==> src/rtl/gpp_comm_pkg.sv <==
// gpp_comm_pkg: shared constants, RX entry layout and arbiter states for the GPP/CP bridge
package gpp_comm_pkg;
    localparam int DATA_W = 16;
    localparam int DEPTH  = 8;
    localparam int NUM_CH = 4;
    localparam int CH_W   = $clog2(NUM_CH);
    typedef struct packed {
        logic [CH_W-1:0]   ch;
        logic [DATA_W-1:0] data;
    } rx_entry_t;
    typedef enum logic {ARB_IDLE, ARB_LOCKED} arb_state_t;
endpackage

==> src/rtl/gpp_comm_if.sv <==
// gpp_comm_if: TX/RX handshake bundle; master is the GPP/CP environment, slave is the bridge
interface gpp_comm_if #(
    parameter int DATA_W = gpp_comm_pkg::DATA_W,
    parameter int NUM_CH = gpp_comm_pkg::NUM_CH
);
    localparam int CH_W = $clog2(NUM_CH);
    logic              gpp_tx_valid, gpp_tx_ready;
    logic [CH_W-1:0]   gpp_tx_ch;
    logic [DATA_W-1:0] gpp_tx_data;
    logic              cp_tx_valid, cp_tx_ready;
    logic [CH_W-1:0]   cp_tx_ch;
    logic [DATA_W-1:0] cp_tx_data;
    logic              cp_rx_flag;
    logic [CH_W-1:0]   cp_rx_ch;
    logic [DATA_W-1:0] cp_rx_data;
    logic              gpp_rtr, gpp_rx_valid, gpp_rx_ready;
    logic [CH_W-1:0]   gpp_rx_ch;
    logic [DATA_W-1:0] gpp_rx_data;
    modport master (
        output gpp_tx_valid, gpp_tx_ch, gpp_tx_data, cp_tx_ready,
               cp_rx_flag, cp_rx_ch, cp_rx_data, gpp_rx_ready,
        input  gpp_tx_ready, cp_tx_valid, cp_tx_ch, cp_tx_data,
               gpp_rtr, gpp_rx_valid, gpp_rx_ch, gpp_rx_data
    );
    modport slave (
        input  gpp_tx_valid, gpp_tx_ch, gpp_tx_data, cp_tx_ready,
               cp_rx_flag, cp_rx_ch, cp_rx_data, gpp_rx_ready,
        output gpp_tx_ready, cp_tx_valid, cp_tx_ch, cp_tx_data,
               gpp_rtr, gpp_rx_valid, gpp_rx_ch, gpp_rx_data
    );
endinterface

==> src/rtl/gpp_comm_fifo.sv <==
// gpp_comm_fifo: registered-head synchronous FIFO; flush discards contents and any same-cycle push/pop
module gpp_comm_fifo #(
    parameter int W     = 16,
    parameter int DEPTH = 8
) (
    input  logic                     clk,
    input  logic                     rst,
    input  logic                     flush,
    input  logic                     push,
    input  logic                     pop,
    input  logic [W-1:0]             din,
    output logic [W-1:0]             dout,
    output logic                     full,
    output logic                     empty,
    output logic [$clog2(DEPTH):0]   count
);
    localparam int AW = $clog2(DEPTH);
    localparam int CW = AW + 1;
    logic [W-1:0]  mem [DEPTH];
    logic [AW-1:0] wr_ptr, rd_ptr;
    logic          do_push, do_pop;
    assign full    = count == CW'(DEPTH);
    assign empty   = count == '0;
    assign do_push = push && !full && !flush;
    assign do_pop  = pop && !empty && !flush;
    assign dout    = mem[rd_ptr];
    always_ff @(posedge clk) begin
        if (rst || flush) begin
            wr_ptr <= '0;
            rd_ptr <= '0;
            count  <= '0;
        end else begin
            if (do_push) wr_ptr <= wr_ptr + AW'(1);
            if (do_pop) rd_ptr <= rd_ptr + AW'(1);
            count <= count + CW'(do_push) - CW'(do_pop);
        end
    end
    always_ff @(posedge clk) begin
        if (do_push) mem[wr_ptr] <= din;
    end
endmodule

==> src/rtl/gpp_comm_bridge.sv <==
// gpp_comm_bridge: per-channel TX FIFOs drained round-robin to the CP, plus a shared tagged RX FIFO
module gpp_comm_bridge
    import gpp_comm_pkg::*;
#(
    parameter int DATA_W = gpp_comm_pkg::DATA_W,
    parameter int DEPTH  = gpp_comm_pkg::DEPTH,
    parameter int NUM_CH = gpp_comm_pkg::NUM_CH
) (
    input  logic                   clk,
    input  logic                   rst,
    input  logic                   flush,
    input  logic                   clr_err,
    gpp_comm_if.slave              bus,
    output logic                   rx_overflow,
    output logic [NUM_CH-1:0]      tx_ch_full,
    output logic [$clog2(DEPTH):0] rx_level
);
    localparam int CH_W = $clog2(NUM_CH);
    localparam int RW   = CH_W + DATA_W;
    logic [NUM_CH-1:0] tx_empty, tx_push, tx_pop;
    logic [DATA_W-1:0] tx_head [NUM_CH];
    logic [CH_W-1:0]   ptr, lock_ch, sel, idx;
    logic              found, hs;
    arb_state_t        state;
    logic [RW-1:0]     rx_head;
    logic              rx_full, rx_empty;
    assign hs = state == ARB_LOCKED && bus.cp_tx_ready;
    assign bus.gpp_tx_ready = !tx_ch_full[bus.gpp_tx_ch];
    for (genvar g = 0; g < NUM_CH; g++) begin : g_tx
        logic [$clog2(DEPTH):0] unused_cnt;
        assign tx_push[g] = bus.gpp_tx_valid && bus.gpp_tx_ch == CH_W'(g) && !tx_ch_full[g];
        assign tx_pop[g]  = hs && lock_ch == CH_W'(g);
        gpp_comm_fifo #(.W(DATA_W), .DEPTH(DEPTH)) u_fifo (
            .clk(clk), .rst(rst), .flush(flush),
            .push(tx_push[g]), .pop(tx_pop[g]), .din(bus.gpp_tx_data),
            .dout(tx_head[g]), .full(tx_ch_full[g]), .empty(tx_empty[g]),
            .count(unused_cnt)
        );
    end
    // Scan downward so the channel closest above the pointer wins
    always_comb begin
        found = 1'b0;
        sel   = ptr;
        idx   = ptr;
        for (int i = NUM_CH - 1; i >= 0; i--) begin
            idx = ptr + CH_W'(i);
            if (!tx_empty[idx]) begin
                found = 1'b1;
                sel   = idx;
            end
        end
    end
    always_ff @(posedge clk) begin
        if (rst) begin
            state   <= ARB_IDLE;
            ptr     <= '0;
            lock_ch <= '0;
        end else if (flush) begin
            state <= ARB_IDLE;
        end else if (state == ARB_IDLE) begin
            if (found) begin
                state   <= ARB_LOCKED;
                lock_ch <= sel;
            end
        end else if (bus.cp_tx_ready) begin
            state <= ARB_IDLE;
            ptr   <= lock_ch + CH_W'(1);
        end
    end
    assign bus.cp_tx_valid = state == ARB_LOCKED;
    assign bus.cp_tx_ch    = bus.cp_tx_valid ? lock_ch : '0;
    assign bus.cp_tx_data  = bus.cp_tx_valid ? tx_head[lock_ch] : '0;
    gpp_comm_fifo #(.W(RW), .DEPTH(DEPTH)) u_rx_fifo (
        .clk(clk), .rst(rst), .flush(flush),
        .push(bus.cp_rx_flag), .pop(bus.gpp_rx_ready),
        .din({bus.cp_rx_ch, bus.cp_rx_data}),
        .dout(rx_head), .full(rx_full), .empty(rx_empty), .count(rx_level)
    );
    assign bus.gpp_rtr      = !rx_full;
    assign bus.gpp_rx_valid = !rx_empty;
    assign bus.gpp_rx_ch    = bus.gpp_rx_valid ? rx_head[RW-1:DATA_W] : '0;
    assign bus.gpp_rx_data  = bus.gpp_rx_valid ? rx_head[DATA_W-1:0] : '0;
    always_ff @(posedge clk) begin
        if (rst) rx_overflow <= 1'b0;
        else if (bus.cp_rx_flag && rx_full && !flush) rx_overflow <= 1'b1;
        else if (clr_err) rx_overflow <= 1'b0;
    end
endmodule
==> src/flat_wrapper.sv <==
// flat-port wrapper written by rule: the top's interface ports become plain ports
module gpp_comm_bridge_flat import gpp_comm_pkg::*;
#(
    parameter int DATA_W = gpp_comm_pkg::DATA_W,
    parameter int DEPTH  = gpp_comm_pkg::DEPTH,
    parameter int NUM_CH = gpp_comm_pkg::NUM_CH
)
  (clk, rst, flush, clr_err, rx_overflow, tx_ch_full, rx_level, bus_gpp_tx_valid, bus_gpp_tx_ch, bus_gpp_tx_data, bus_cp_tx_ready, bus_cp_rx_flag, bus_cp_rx_ch, bus_cp_rx_data, bus_gpp_rx_ready, bus_gpp_tx_ready, bus_cp_tx_valid, bus_cp_tx_ch, bus_cp_tx_data, bus_gpp_rtr, bus_gpp_rx_valid, bus_gpp_rx_ch, bus_gpp_rx_data);
  gpp_comm_if #(.DATA_W(DATA_W), .NUM_CH(NUM_CH)) bus_i ();
  input  logic clk;
  input  logic rst;
  input  logic flush;
  input  logic clr_err;
  output logic rx_overflow;
  output logic [NUM_CH-1:0] tx_ch_full;
  output logic [$clog2(DEPTH):0] rx_level;
  input wire logic [$bits(bus_i.gpp_tx_valid)-1:0] bus_gpp_tx_valid;
  input wire logic [$bits(bus_i.gpp_tx_ch)-1:0] bus_gpp_tx_ch;
  input wire logic [$bits(bus_i.gpp_tx_data)-1:0] bus_gpp_tx_data;
  input wire logic [$bits(bus_i.cp_tx_ready)-1:0] bus_cp_tx_ready;
  input wire logic [$bits(bus_i.cp_rx_flag)-1:0] bus_cp_rx_flag;
  input wire logic [$bits(bus_i.cp_rx_ch)-1:0] bus_cp_rx_ch;
  input wire logic [$bits(bus_i.cp_rx_data)-1:0] bus_cp_rx_data;
  input wire logic [$bits(bus_i.gpp_rx_ready)-1:0] bus_gpp_rx_ready;
  output wire logic [$bits(bus_i.gpp_tx_ready)-1:0] bus_gpp_tx_ready;
  output wire logic [$bits(bus_i.cp_tx_valid)-1:0] bus_cp_tx_valid;
  output wire logic [$bits(bus_i.cp_tx_ch)-1:0] bus_cp_tx_ch;
  output wire logic [$bits(bus_i.cp_tx_data)-1:0] bus_cp_tx_data;
  output wire logic [$bits(bus_i.gpp_rtr)-1:0] bus_gpp_rtr;
  output wire logic [$bits(bus_i.gpp_rx_valid)-1:0] bus_gpp_rx_valid;
  output wire logic [$bits(bus_i.gpp_rx_ch)-1:0] bus_gpp_rx_ch;
  output wire logic [$bits(bus_i.gpp_rx_data)-1:0] bus_gpp_rx_data;
  assign bus_i.gpp_tx_valid = bus_gpp_tx_valid;
  assign bus_i.gpp_tx_ch = bus_gpp_tx_ch;
  assign bus_i.gpp_tx_data = bus_gpp_tx_data;
  assign bus_i.cp_tx_ready = bus_cp_tx_ready;
  assign bus_i.cp_rx_flag = bus_cp_rx_flag;
  assign bus_i.cp_rx_ch = bus_cp_rx_ch;
  assign bus_i.cp_rx_data = bus_cp_rx_data;
  assign bus_i.gpp_rx_ready = bus_gpp_rx_ready;
  assign bus_gpp_tx_ready = bus_i.gpp_tx_ready;
  assign bus_cp_tx_valid = bus_i.cp_tx_valid;
  assign bus_cp_tx_ch = bus_i.cp_tx_ch;
  assign bus_cp_tx_data = bus_i.cp_tx_data;
  assign bus_gpp_rtr = bus_i.gpp_rtr;
  assign bus_gpp_rx_valid = bus_i.gpp_rx_valid;
  assign bus_gpp_rx_ch = bus_i.gpp_rx_ch;
  assign bus_gpp_rx_data = bus_i.gpp_rx_data;
  gpp_comm_bridge #(.DATA_W(DATA_W), .DEPTH(DEPTH), .NUM_CH(NUM_CH)) u_core (.clk(clk), .rst(rst), .flush(flush), .clr_err(clr_err), .bus(bus_i), .rx_overflow(rx_overflow), .tx_ch_full(tx_ch_full), .rx_level(rx_level));
endmodule
==> config.mk <==
export PLATFORM = ihp-sg13g2
export DESIGN_NAME = gpp_comm_bridge_flat
export DESIGN_NICKNAME = d
export VERILOG_FILES = /design/src/rtl/gpp_comm_pkg.sv /design/src/rtl/gpp_comm_if.sv /design/src/rtl/gpp_comm_fifo.sv /design/src/rtl/gpp_comm_bridge.sv /design/src/flat_wrapper.sv
export SDC_FILE = /design/constraint.sdc
export NUM_CORES = 1
export LEC_CHECK = 0
export BUFFER_PORTS_ARGS = -buffer_cell sg13g2_buf_2
export CAP_MARGIN = 10
export CORE_ASPECT_RATIO = 0.6
export CORE_MARGIN = 17
export CORE_UTILIZATION = 62
export CTS_BUF_LIST = sg13g2_buf_4
export DETAILED_ROUTE_END_ITERATION = 6
export PLACE_DENSITY = 0.89
export SLEW_MARGIN = 10
export SYNTH_ARGS = -nofsm -noshare
export SYNTH_HDL_FRONTEND = slang
export SYNTH_HIERARCHICAL = 1
export SYNTH_SLANG_ARGS = --single-unit
export TNS_END_PERCENT = 100
==> constraint.sdc <==
create_clock -name clk -period 4.3 [get_ports clk]
set_clock_uncertainty 0.15 [all_clocks]
set_input_delay 1.075 -clock clk [delete_from_list [all_inputs] [get_ports clk]]
set_output_delay 1.075 -clock clk [all_outputs]
set_load 0.005 [all_outputs]
==> parameters.txt, run 1 <==
Parameter                              Value

Status
  Status    complete, but fails checks
  Failing checks    max-fanout violations

Timing
  Number of setup violations in the final report    0
  Sum Neg Setup Slack    0 ns
  Setup repair after global routing missed its margin    no
  Final worst slack    0.7414 ns
  Maximum operating frequency    281.0 MHz
  Number of hold violations in the final report    0
  Total count of max-transition violations in the final report    0
  Fin crit share    82.76%
  Pins over their fanout limit    1
  Relative slew slack    53.55%
  Transition time of the tightest slew-check pin    1.165 ns
  Time the final worst path needs with I/O delays and setup    3.559 ns

Synth
  Sequential-to-total area share from yosys stat    55.82%
  Post-Syn Instances    2316
  Basic-gate share of the synthesized area counting and, or, nand and nor cells    4.178%
  Flip-flop and latch count after synthesis    727
  Dominant combinational cell family by area after synthesis    multiplexers
  Post-synthesis mux area share    31.89%
  Mean post-synth cell area    27.55 sq um
  Yosys warnings    9
  Count of distinct cell types in the synthesized netlist    34
  Post-synthesis xor/xnor area fraction    1.047%
  Post-synthesis compound-gate area fraction    1.058%
  Post-synthesis instance area    63800 sq um

Placement
  Post-DP HPWL    82.36 mm
  Final estimated routing congestion in global placement    0.4405
  Port Buf Inserts    92
  Place WS    0.9708 ns
  Post-Place Cells    3121

Power and ir drop
  Internal cell power    11.01 mW
  Sequential fraction of design power    73.2%
  Portion of total power attributed to combinational logic    5.9%
  Power per Cell Area    185.7 nW/um^2
  Total design power    13.04 mW
  Switching part of the total    15.53%
  Clock network power share    20.9%
  Max IR drop VDD    2.622 mV
  Standby leakage power    2397 nW
  Net Sw Power    2.026 mW

Global route
  Number of antenna violations at the first check in global routing    1
  Largest net degree at the start of global routing    17
  Vias in the first global route    22.24k
  Global Route Usage Sum    10.75%
  Leftover overflow at the end of global routing    0
  First-pass GRT wire length    164.2 mm

Critical path
  Worst Path Arrival    2.33 ns
  Cell family contributing the most delay on the critical path    buffers and inverters
  Worst Path Buf+Inv    3
  Levels on crit path    7
  Ordered list of cells on the worst path    buf_1, buf_2, mux4_1, mux2_1, mux4_1, and2_1, buf_2
  Reg2Reg Depth    10
  Data required time of the worst path    3.07 ns
  Setup Crit Path Kind    flip-flop to output pin
  Largest stage delay on the critical path    0.40 ns
  CP endpoint kind    output pin
  Slowest stage cell, crit path    sg13g2_dfrbpq_1
  Worst reg2reg startpoint    u_core/g_tx[0].u_fifo/count[1]
  Worst setup slack for register-to-register paths    1.59 ns
  Top fanout value on the critical path    8
  Worst setup path endpoint    bus_cp_tx_data[8]
  Terminus of the critical flop-to-flop path    u_core/g_tx[0].u_fifo/mem[7][12]
  Critical path launch point type    flip-flop

Floorplan
  Number of cell rows    65
  Die boundary width    448.1 um
  Number of primary I/O pins    93
  Core area    101700 sq um
  Die outline area    126600 sq um
  Vertical extent of the die    282.5 um
  Initial Utilization    62.76%
  Total number of tap cells    0

Clock tree
  Cell at the root of the clock tree    sg13g2_buf_4
  Worst skew pair latency    0.50 ns
  TritonCTS Buffers    129
  Clock tree from TritonCTS    built
  Number of buffers added for setup after CTS    0
  Sink Count    727
  CTS-repair resized insts    0
  Buffers from clock root to sink, at most    3
  Number of H-tree levels    4
  Count of hold-fix buffers inserted at cts    0
  Clock transition at the registers of the reported paths    0.05 ns

Finish
  Syn-to-layout area delta    10.07%
  Post-layout net count    3296
  Share of final-layout standard cells stronger than drive strength 1    9.195%
  Layout fillers    4109
  Post-route insts no fill    3317
  Final core utilization    69.07%
  Ant diodes    0

Detailed routing
  Routed length on Metal4    1.488 mm
  Detailed-routed wire length on Metal3    50.75 mm
  Wirelength, routed    106.6 mm
  Metal2 Wirelength    54.35 mm
  Average via count per standard cell    6.033
  Drc violations    0
  Antenna Nets Post-Route    0
  First-iteration detailed-routing DRC count    985
  Routed via count    20.01k
  Number of iterations in the first detailed-routing pass    5
  Average wire length per cell after detail routing    32.14 um

Job
  Reported max-cap violation count    0

Worst hold path
  Worst hold-check path type    flip-flop to flip-flop
-- state kept, by name, summed over array words and instances (netlist names), 3 cells and up, named ones only --
register                   flops
u_core/g_tx.u_fifo/mem       512
u_core/u_rx_fifo/mem         144
u_core/g_tx.u_fifo/count      16
u_core/g_tx.u_fifo/rd_ptr     12
u_core/g_tx.u_fifo/wr_ptr     12
u_core/u_rx_fifo/count         4
u_core/u_rx_fifo/rd_ptr        3
u_core/u_rx_fifo/wr_ptr        3
-- layout by cell type (no fill, tap or decap), drive strengths merged, types with 20 or more instances in the layout --
master / instances
xnor2: 26
a21o: 26
nor2: 74
tiehi: 727
mux4: 181
nand3: 27
nand4: 23
inv: 105
buf: 450
dfrbpq: 727
nor2b: 40
xor2: 20
a21oi: 30
mux2: 738
nand2: 26
and2: 28
nor3: 21
-- worst min-delay path, cell delays in order (launching register included) --
cell	delay (ns)
sg13g2_dfrbpq_1	0.19
sg13g2_nand2b_1	0.05
sg13g2_a21oi_1	0.05
-- through the flow --
stage	cell area, sq um	hold WS [ns]
5_1_grt	70220	0.1793
3_5_place_dp	67960	0.1447
4_1_cts	70220	0.1607
3_3_place_gp	67960	0.1378
2_1_floorplan	69030	0.1282
6_report	70220	0.1664
-- how the worst min path moves through the flow --
stage	from	depth (start not counted)	to	slack [ns]
finish	u_core/rx_overflow	2	u_core/rx_overflow	0.17
global placement	u_core/rx_overflow	2	u_core/rx_overflow	0.14
CTS	u_core/rx_overflow	2	u_core/rx_overflow	0.16
detailed placement	u_core/rx_overflow	2	u_core/rx_overflow	0.14
floorplan	u_core/rx_overflow	2	u_core/rx_overflow	0.13
global route	u_core/g_tx[3].u_fifo/mem[0][2]	1	u_core/g_tx[3].u_fifo/mem[0][2]	0.18
-- layout make-up --
| class | count | area (sq um) | share of cell area (%) |
|---|---|---|---|
| Sequential cell | 727 | 35610 | 50.72 |
| Tie cell | 727 | 5276 | 7.514 |
| Clock inverter | 67 | 384.7 | 0.5478 |
| Clock buffer | 129 | 1872 | 2.667 |
| Inverter | 38 | 206.8 | 0.2946 |
| Timing Repair Buffer | 321 | 2511 | 3.576 |
| Multi-Input combinational cell | 1308 | 24350 | 34.68 |
-- cells by family after synthesis --
kind of cell,after synthesis
muxes,919
AOI/OAI and AO/OA,61
other,6
buffers and inverters,275
DFF,727
and+or+nand+nor,282
xor gates and xnor gates,46
-- synth_stat cells (all sizes together) --
cell	count	area [sq um]
mux2	738	13450
dfrbpq	727	35610
buf	237	3578
mux4	181	6897
nor2	74	591.5
nor2b	40	381.0
inv	38	206.8
a21oi	30	299.4
and2	28	254.0
nand3	27	244.9
a21o	26	330.2
nand2	26	188.7
xnor2	26	377.4
nand4	23	250.4
nor3	21	263.1
xor2	20	290.3
and3	12	152.4
nor4	11	119.8
or2	10	90.72
tiehi	6	43.55
o21ai	5	45.36
or4	5	72.58
nand2b	2	18.14
or3	2	25.40
nand3b	1	12.70
-- power by group through the flow --
stage / clock [mW] / sequential, mW / combinational, mW
floorplan: 0 / 9.64 / 0.573
global placement: 0 / 9.67 / 0.735
detailed placement: 0 / 9.68 / 0.754
CTS: 2.74 / 9.55 / 0.762
global route: 3.00 / 9.55 / 0.842
finish: 2.73 / 9.55 / 0.766
-- layer usage --
metal   part of all wire [%]  track usage, %  up-vias
Metal5                0.0066               0        -
Metal4                   1.4         0.05942        2
Metal3                    48           18.93      266
Metal2                    51           24.49     9399
Metal1                     -               -    10340
Power figures use the tool's default switching activity.
==> run 2: changes to the inputs <==
--- a/config.mk
+++ b/config.mk
@@ -5,6 +5,7 @@
 export SDC_FILE = /design/constraint.sdc
 export NUM_CORES = 1
 export LEC_CHECK = 0
+export ABC_AREA = 1
 export BUFFER_PORTS_ARGS = -buffer_cell sg13g2_buf_2
 export CAP_MARGIN = 10
 export CORE_ASPECT_RATIO = 0.6
==> constraint.sdc (replaced) <==
create_clock -name clk -period 3.65 [get_ports clk]
set_clock_uncertainty 0.15 [all_clocks]
set_input_delay 0.9125 -clock clk [delete_from_list [all_inputs] [get_ports clk]]
set_output_delay 0.9125 -clock clk [all_outputs]
set_load 0.005 [all_outputs]
==> run 2 against run 1 <==
- the run still ends with max-fanout violations unresolved
- final cell count increased by 58%
- first-iteration DRC count increased by 83%
- total power increased by 22%
- global-route usage increased by 2.3 points
- final area increased by 4.6%
- via count increased by 51%
- area after synthesis increased by 1.1%
- synthesized cell count increased by 76%
- largest power group unchanged
- highest routed layer unchanged
==> parameters.txt, run 2 <==
Parameter                              Value

Timing
  Min Hold Slack    0.1409 ns
  Fin crit share    94.17%
  Number of hold violations in the final report    0
  Sum Neg Setup Slack    0 ns
  Final worst slack    0.2130 ns
  Time the final worst path needs with I/O delays and setup    3.437 ns
  Total count of max-transition violations in the final report    0
  Relative slew slack    82.50%
  Transition time of the tightest slew-check pin    0.4388 ns
  Setup repair after global routing missed its margin    no
  Maximum operating frequency    290.9 MHz
  Pins over their fanout limit    1
  Number of setup violations in the final report    0

Synth
  Post-synthesis instance area    64530 sq um
  Most instantiated library cell after synthesis    sg13g2_o21ai_1
  Leading area contributor after synthesis    sg13g2_dfrbpq_1
  Mean post-synth cell area    15.85 sq um
  Flip-flop and latch count after synthesis    727
  Yosys warnings    9
  Post-Syn Instances    4071
  Synth top area share    55.20%
  Main flop type after synthesis    sg13g2_dfrbpq_1
  Count of distinct cell types in the synthesized netlist    30
  Sequential-to-total area share from yosys stat    55.20%
  Leading post-synthesis cells by cell area    sg13g2_dfrbpq_1 (55%), sg13g2_o21ai_1 (17%), sg13g2_nand2_1 (8.3%)
  Most frequent cells after synthesis    sg13g2_o21ai_1 (1183), sg13g2_nand2_1 (739), sg13g2_dfrbpq_1 (727)

Detailed routing
  First-iteration detailed-routing DRC count    1806
  Drc violations    0
  Antenna Nets Post-Route    0
  Average wire length per cell after detail routing    25.21 um
  Wirelength, routed    131.9 mm
  Routed via count    30.14k
  Number of iterations in the first detailed-routing pass    7
  Average via count per standard cell    5.761

Status
  Status    complete, but fails checks
  Failing checks    max-fanout violations

Clock tree
  Sink Count    727
  Number of H-tree levels    5
  Number of buffers added for setup after CTS    0
  Clock tree from TritonCTS    built
  Worst skew pair latency    0.58 ns
  Buffers from clock root to sink, at most    4
  Count of hold-fix buffers inserted at cts    0
  Clock transition at the registers of the reported paths    0.05 ns
  Cell at the root of the clock tree    sg13g2_buf_4
  TritonCTS Buffers    162

Global route
  Leftover overflow at the end of global routing    0
  Vias in the first global route    29.85k
  First-pass GRT wire length    201.0 mm
  Number of antenna violations at the first check in global routing    0
  Largest net degree at the start of global routing    17
  Global Route Usage Sum    13.01%

Finish
  Regs by FF count    u_core/g_tx.u_fifo/mem (512), u_core/u_rx_fifo/mem (144), u_core/g_tx.u_fifo/count (16)
  Syn-to-layout area delta    13.84%
  Layout fillers    4644
  Ant diodes    0
  Commonest cells after routing, fill and taps aside    sg13g2_o21ai_1 (1183), sg13g2_nand2_1 (739), sg13g2_dfrbpq_1 (727), sg13g2_tiehi (727), sg13g2_inv_1 (411)
  Number of flip-flops in the largest register    512
  Share of final-layout standard cells stronger than drive strength 1    8.392%
  Post-route insts no fill    5231
  Final core utilization    71.84%
  Most common cell after layout, fill and taps aside    sg13g2_o21ai_1
  Register name with the most flops    u_core/g_tx.u_fifo/mem
  Post-layout net count    5206

Critical path
  Worst reg2reg startpoint    u_core/g_tx[0].u_fifo/count[2]
  Data required time of the worst path    2.59 ns
  Setup Crit Path Kind    flip-flop to output pin
  Critical path launch point type    flip-flop
  Terminus of the critical flop-to-flop path    u_core/g_tx[0].u_fifo/mem[7][3]
  Reg2Reg Depth    10
  CP endpoint kind    output pin
  Worst setup slack for register-to-register paths    1.11 ns
  Top fanout value on the critical path    8
  Worst Path Arrival    2.37 ns

Floorplan
  Die boundary width    450.5 um
  Number of cell rows    65
  Die outline area    127900 sq um
  Initial Utilization    63.11%
  Vertical extent of the die    283.9 um
  Total number of tap cells    0
  Number of primary I/O pins    93
  Core area    102300 sq um

Power and ir drop
  Max IR drop VDD    5.997 mV
  Standby leakage power    2173 nW
  Power per Cell Area    216.8 nW/um^2

Placement
  Place WS    0.6252 ns
  Final estimated routing congestion in global placement    0.4855
  Post-Place Cells    4998
  Port Buf Inserts    92
  Post-DP HPWL    101.9 mm

Worst hold path
  Min-delay src    u_core/g_tx[2].u_fifo/rd_ptr[2]
  Worst hold-check path type    flip-flop to flip-flop
  Hold-critical path depth    1

Job
  Reported max-cap violation count    0
-- run 2: timing repair --
| action | 4_1_cts | 5_1_grt |
|---|---|---|
| resized for setup | 0 | 8 |
| setup endpoints to repair | 0 | 12 |
| endpoints found under the hold margin | 0 | 0 |
-- run 2: metal layers --
layer | wire [um] | track usage (%) | vias up
Metal1 | - | - | 15540
Metal2 | 58640 | 26.90 | 13680
Metal3 | 67840 | 24.99 | 887
Metal4 | 5125 | 0.2089 | 25
Metal5 | 276 | 0 | -
-- run 2: worst max-delay path by stage --
stage	endpoint	slack, ns	startpoint	cells past startpoint
global placement	u_core/g_tx[0].u_fifo/mem[3][1]	0.71	bus_gpp_tx_ch[0]	8
finish	bus_cp_tx_data[5]	0.21	flip-flop	12
global route	bus_cp_tx_data[5]	0.0006	flip-flop	12
floorplan	bus_gpp_tx_ready	1.47	bus_gpp_tx_ch[1]	3
CTS	bus_cp_tx_data[8]	0.13	flip-flop	12
detailed placement	u_core/g_tx[0].u_fifo/mem[7][10]	0.63	bus_gpp_tx_ch[0]	8
-- run 2: layout make-up --
cell class	count	area (sq um)	share of cell area, %
clock inverters	56	342.9	0.4668
flip-flops and latches	727	35610	48.48
clock buffers	177	2569	3.498
inverters	378	2068	2.816
tie cells	727	5276	7.183
repair buffers	461	3556	4.841
multi-input cells	2705	24030	32.71
-- run 2: stage by stage --
stage | instance area [sq um] | total power, mW
after global placement | 70530 | 12.17
after CTS | 73440 | 15.88
after floorplan | 69760 | 11.88
after detailed placement | 70530 | 12.20
after global routing | 73460 | 16.34
final | 73460 | 15.93
-- run 2: cell families after synthesis --
logic type,share of synthesized area [%]
DFF,55.20
xor gates and xnor gates,0.2924
and+or+nand+nor,14.75
other,0.06749
AOI/OAI and AO/OA,19.89
buffers and inverters,7.499
muxes,2.306
-- run 2: report_power, final --
part / internal [mW] / switching [mW] / total, mW
logic: 0.290 / 0.602 / 0.892
clock network: 1.84 / 1.99 / 3.83
registers: 11.1 / 0.105 / 11.2
-- run 2: critical path: stages, from the launching register on --
cell and delay, ns:
sg13g2_dfrbpq_1 0.24, sg13g2_inv_2 0.10, sg13g2_buf_2 0.14, sg13g2_buf_1 0.17
sg13g2_buf_1 0.20, sg13g2_o21ai_1 0.10, sg13g2_o21ai_1 0.11, sg13g2_mux2_1 0.16
sg13g2_inv_1 0.07, sg13g2_o21ai_1 0.24, sg13g2_a221oi_1 0.13, sg13g2_nor2_1 0.08
sg13g2_buf_2 0.09
==> run 3: changes to the inputs <==
--- a/config.mk
+++ b/config.mk
@@ -8,12 +8,14 @@
 export ABC_AREA = 1
 export BUFFER_PORTS_ARGS = -buffer_cell sg13g2_buf_2
 export CAP_MARGIN = 10
+export CELL_PAD_IN_SITES_DETAIL_PLACEMENT = 1
+export CELL_PAD_IN_SITES_GLOBAL_PLACEMENT = 2
 export CORE_ASPECT_RATIO = 0.6
 export CORE_MARGIN = 17
-export CORE_UTILIZATION = 62
+export CORE_UTILIZATION = 43
 export CTS_BUF_LIST = sg13g2_buf_4
 export DETAILED_ROUTE_END_ITERATION = 6
-export PLACE_DENSITY = 0.89
+export PLACE_DENSITY = 0.9
 export SLEW_MARGIN = 10
 export SYNTH_ARGS = -nofsm -noshare
 export SYNTH_HDL_FRONTEND = slang
==> run 3 against run 2 <==
- the flow still finishes with violations (max-fanout violations)
- final area grew 0.27%
- critical path depth shrank 1
- combinational power grew 3.4%
- setup slack gained 0.014 ns
- sequential power is essentially flat
- largest power group unchanged
- critical path type unchanged
- clock power grew 3%
- sequential share of layout area shrank 0.13 points
==> parameters.txt, run 3 (synthesis gave the netlist of run 2 again) <==
Parameter                              Value

Critical path
  Worst Path Arrival    2.36 ns
  Worst reg2reg startpoint    u_core/g_tx[1].u_fifo/count[2]
  CP endpoint kind    output pin
  Terminus of the critical flop-to-flop path    u_core/g_tx[1].u_fifo/mem[7][12]
  Data required time of the worst path    2.59 ns
  Reg2Reg Depth    12
  Critical path launch point type    flip-flop
  Top fanout value on the critical path    7
  Worst setup slack for register-to-register paths    1.22 ns
  Setup Crit Path Kind    flip-flop to output pin

Clock tree
  Clock tree from TritonCTS    built
  Cell at the root of the clock tree    sg13g2_buf_4
  TritonCTS Buffers    171
  Sink Count    727
  Buffers from clock root to sink, at most    4
  Count of hold-fix buffers inserted at cts    0
  Clock transition at the registers of the reported paths    0.05 ns
  Number of H-tree levels    5
  Worst skew pair latency    0.65 ns

Status
  Failing checks    max-fanout violations
  Status    complete, but fails checks

Timing
  Min Hold Slack    0.1394 ns
  Transition time of the tightest slew-check pin    0.5065 ns
  Number of hold violations in the final report    0
  Setup repair after global routing missed its margin    yes
  Total count of max-transition violations in the final report    0
  Number of setup violations in the final report    0
  Relative slew slack    79.80%
  Maximum operating frequency    292.2 MHz
  Time the final worst path needs with I/O delays and setup    3.423 ns
  Fin crit share    93.78%
  Pins over their fanout limit    1

Finish
  Regs by FF count    u_core/g_tx.u_fifo/mem (512), u_core/u_rx_fifo/mem (144), u_core/g_tx.u_fifo/count (16)
  Most common cell after layout, fill and taps aside    sg13g2_o21ai_1
  Commonest cells after routing, fill and taps aside    sg13g2_o21ai_1 (1183), sg13g2_nand2_1 (739), sg13g2_tiehi (727), sg13g2_dfrbpq_1 (726), sg13g2_inv_1 (415)
  Post-layout net count    5225
  Syn-to-layout area delta    14.14%
  Ant diodes    0
  Share of final-layout standard cells stronger than drive strength 1    8.932%
  Final core utilization    49.99%
  Number of flip-flops in the largest register    512
  Register name with the most flops    u_core/g_tx.u_fifo/mem
  Post-route insts no fill    5251

Power and ir drop
  Standby leakage power    4378 nW
  Total design power    16.07 mW
  Max IR drop VDD    6.203 mV
  Power per Cell Area    218.2 nW/um^2

Placement
  Post-Place Cells    5008
  Post-DP HPWL    115.2 mm
  Port Buf Inserts    92
  Final estimated routing congestion in global placement    0.4749

Detailed routing
  Average wire length per cell after detail routing    28.36 um
  Routed length on Metal4    1.213 mm
  Wirelength, routed    148.9 mm
  Drc violations    0
  Number of iterations in the first detailed-routing pass    4
  First-iteration detailed-routing DRC count    1269
  Detailed-routed wire length on Metal3    78.66 mm
  Average via count per standard cell    5.583
  Antenna Nets Post-Route    0
  Routed via count    29.32k
  Metal2 Wirelength    68.95 mm

Worst hold path
  Worst Hold End    u_core/u_rx_fifo/mem[1][11]
  Hold-critical path depth    2
  Min-delay src    u_core/u_rx_fifo/mem[1][11]
  Worst hold-check path type    flip-flop to flip-flop

Global route
  Leftover overflow at the end of global routing    0
  Vias in the first global route    31.85k
  Largest net degree at the start of global routing    17
  First-pass GRT wire length    224.7 mm
  Global Route Usage Sum    10.65%
  Number of antenna violations at the first check in global routing    0

Floorplan
  Number of cell rows    78
  Vertical extent of the die    334.1 um
  Core area    147300 sq um
  Die outline area    178400 sq um
  Number of primary I/O pins    93
  Total number of tap cells    0
  Die boundary width    534.1 um
  Initial Utilization    43.80%

Job
  Reported max-cap violation count    0
-- run 3: worst max-delay path by stage --
| stage | start | to | slack, ns |
|---|---|---|---|
| 2_1_floorplan | bus_gpp_tx_ch[1] | bus_gpp_tx_ready | 1.47 |
| 3_3_place_gp | flush | u_core/g_tx[0].u_fifo/mem[5][6] | 0.74 |
| 3_5_place_dp | flush | u_core/g_tx[0].u_fifo/mem[7][3] | 0.66 |
| 4_1_cts | flip-flop | bus_cp_tx_data[15] | 0.04 |
| 5_1_grt | flip-flop | bus_cp_tx_data[0] | -0.006 |
| 6_report | flip-flop | bus_cp_tx_data[2] | 0.23 |
-- run 3: what timing repair did --
item                       in CTS  in global routing
resized for setup               0                 31
setup endpoints to repair       0                 15
setup buffers                   0                  0
-- run 3: cell type report --
class	instances	area [sq um]
fill	10370	73670
sequential	727	35620
multi-input combinational	2705	24030
tie	727	5276
timing repair buffer	471	3683
clock buffer	177	2569
inverter	378	2072
clock inverter	66	401.0
-- run 3: where the power goes --
part           internal (mW)  total (mW)  switching, mW
Combinational          0.291       0.922          0.631
Sequential              11.1        11.2         0.0993
Clock                   1.85        3.95           2.09
Total                   13.2        16.1           2.82
-- run 3: critical path, cell delays in order, from the launching register on --
cell and delay, ns:
sg13g2_dfrbpq_1 0.24, sg13g2_inv_2 0.13, sg13g2_buf_1 0.18, sg13g2_buf_2 0.15, sg13g2_buf_1 0.16, sg13g2_a21oi_1 0.10
sg13g2_o21ai_1 0.07, sg13g2_o21ai_1 0.07, sg13g2_mux2_1 0.25, sg13g2_a221oi_1 0.23, sg13g2_nor2_1 0.07, sg13g2_buf_2 0.09
-- run 3: per-layer routing --
layer / vias up / global-route usage, % / part of all wire [%]
Metal1: 15590 / - / -
Metal2: 13520 / 21.85 / 46
Metal3: 198 / 20.71 / 53
Metal4: 12 / 0.05820 / 0.81
Metal5: - / 0 / 0.073
-- run 3: per-stage QoR --
step / setup TNS, ns / worst slack [ns] / area, sq um
floorplan: 0 / 1.470 / 69760
global placement: 0 / 0.7420 / 70620
detailed placement: 0 / 0.6592 / 70620
CTS: 0 / 0.04458 / 73590
global route: -0.005512 / -0.005512 / 73650
finish: 0 / 0.2271 / 73650
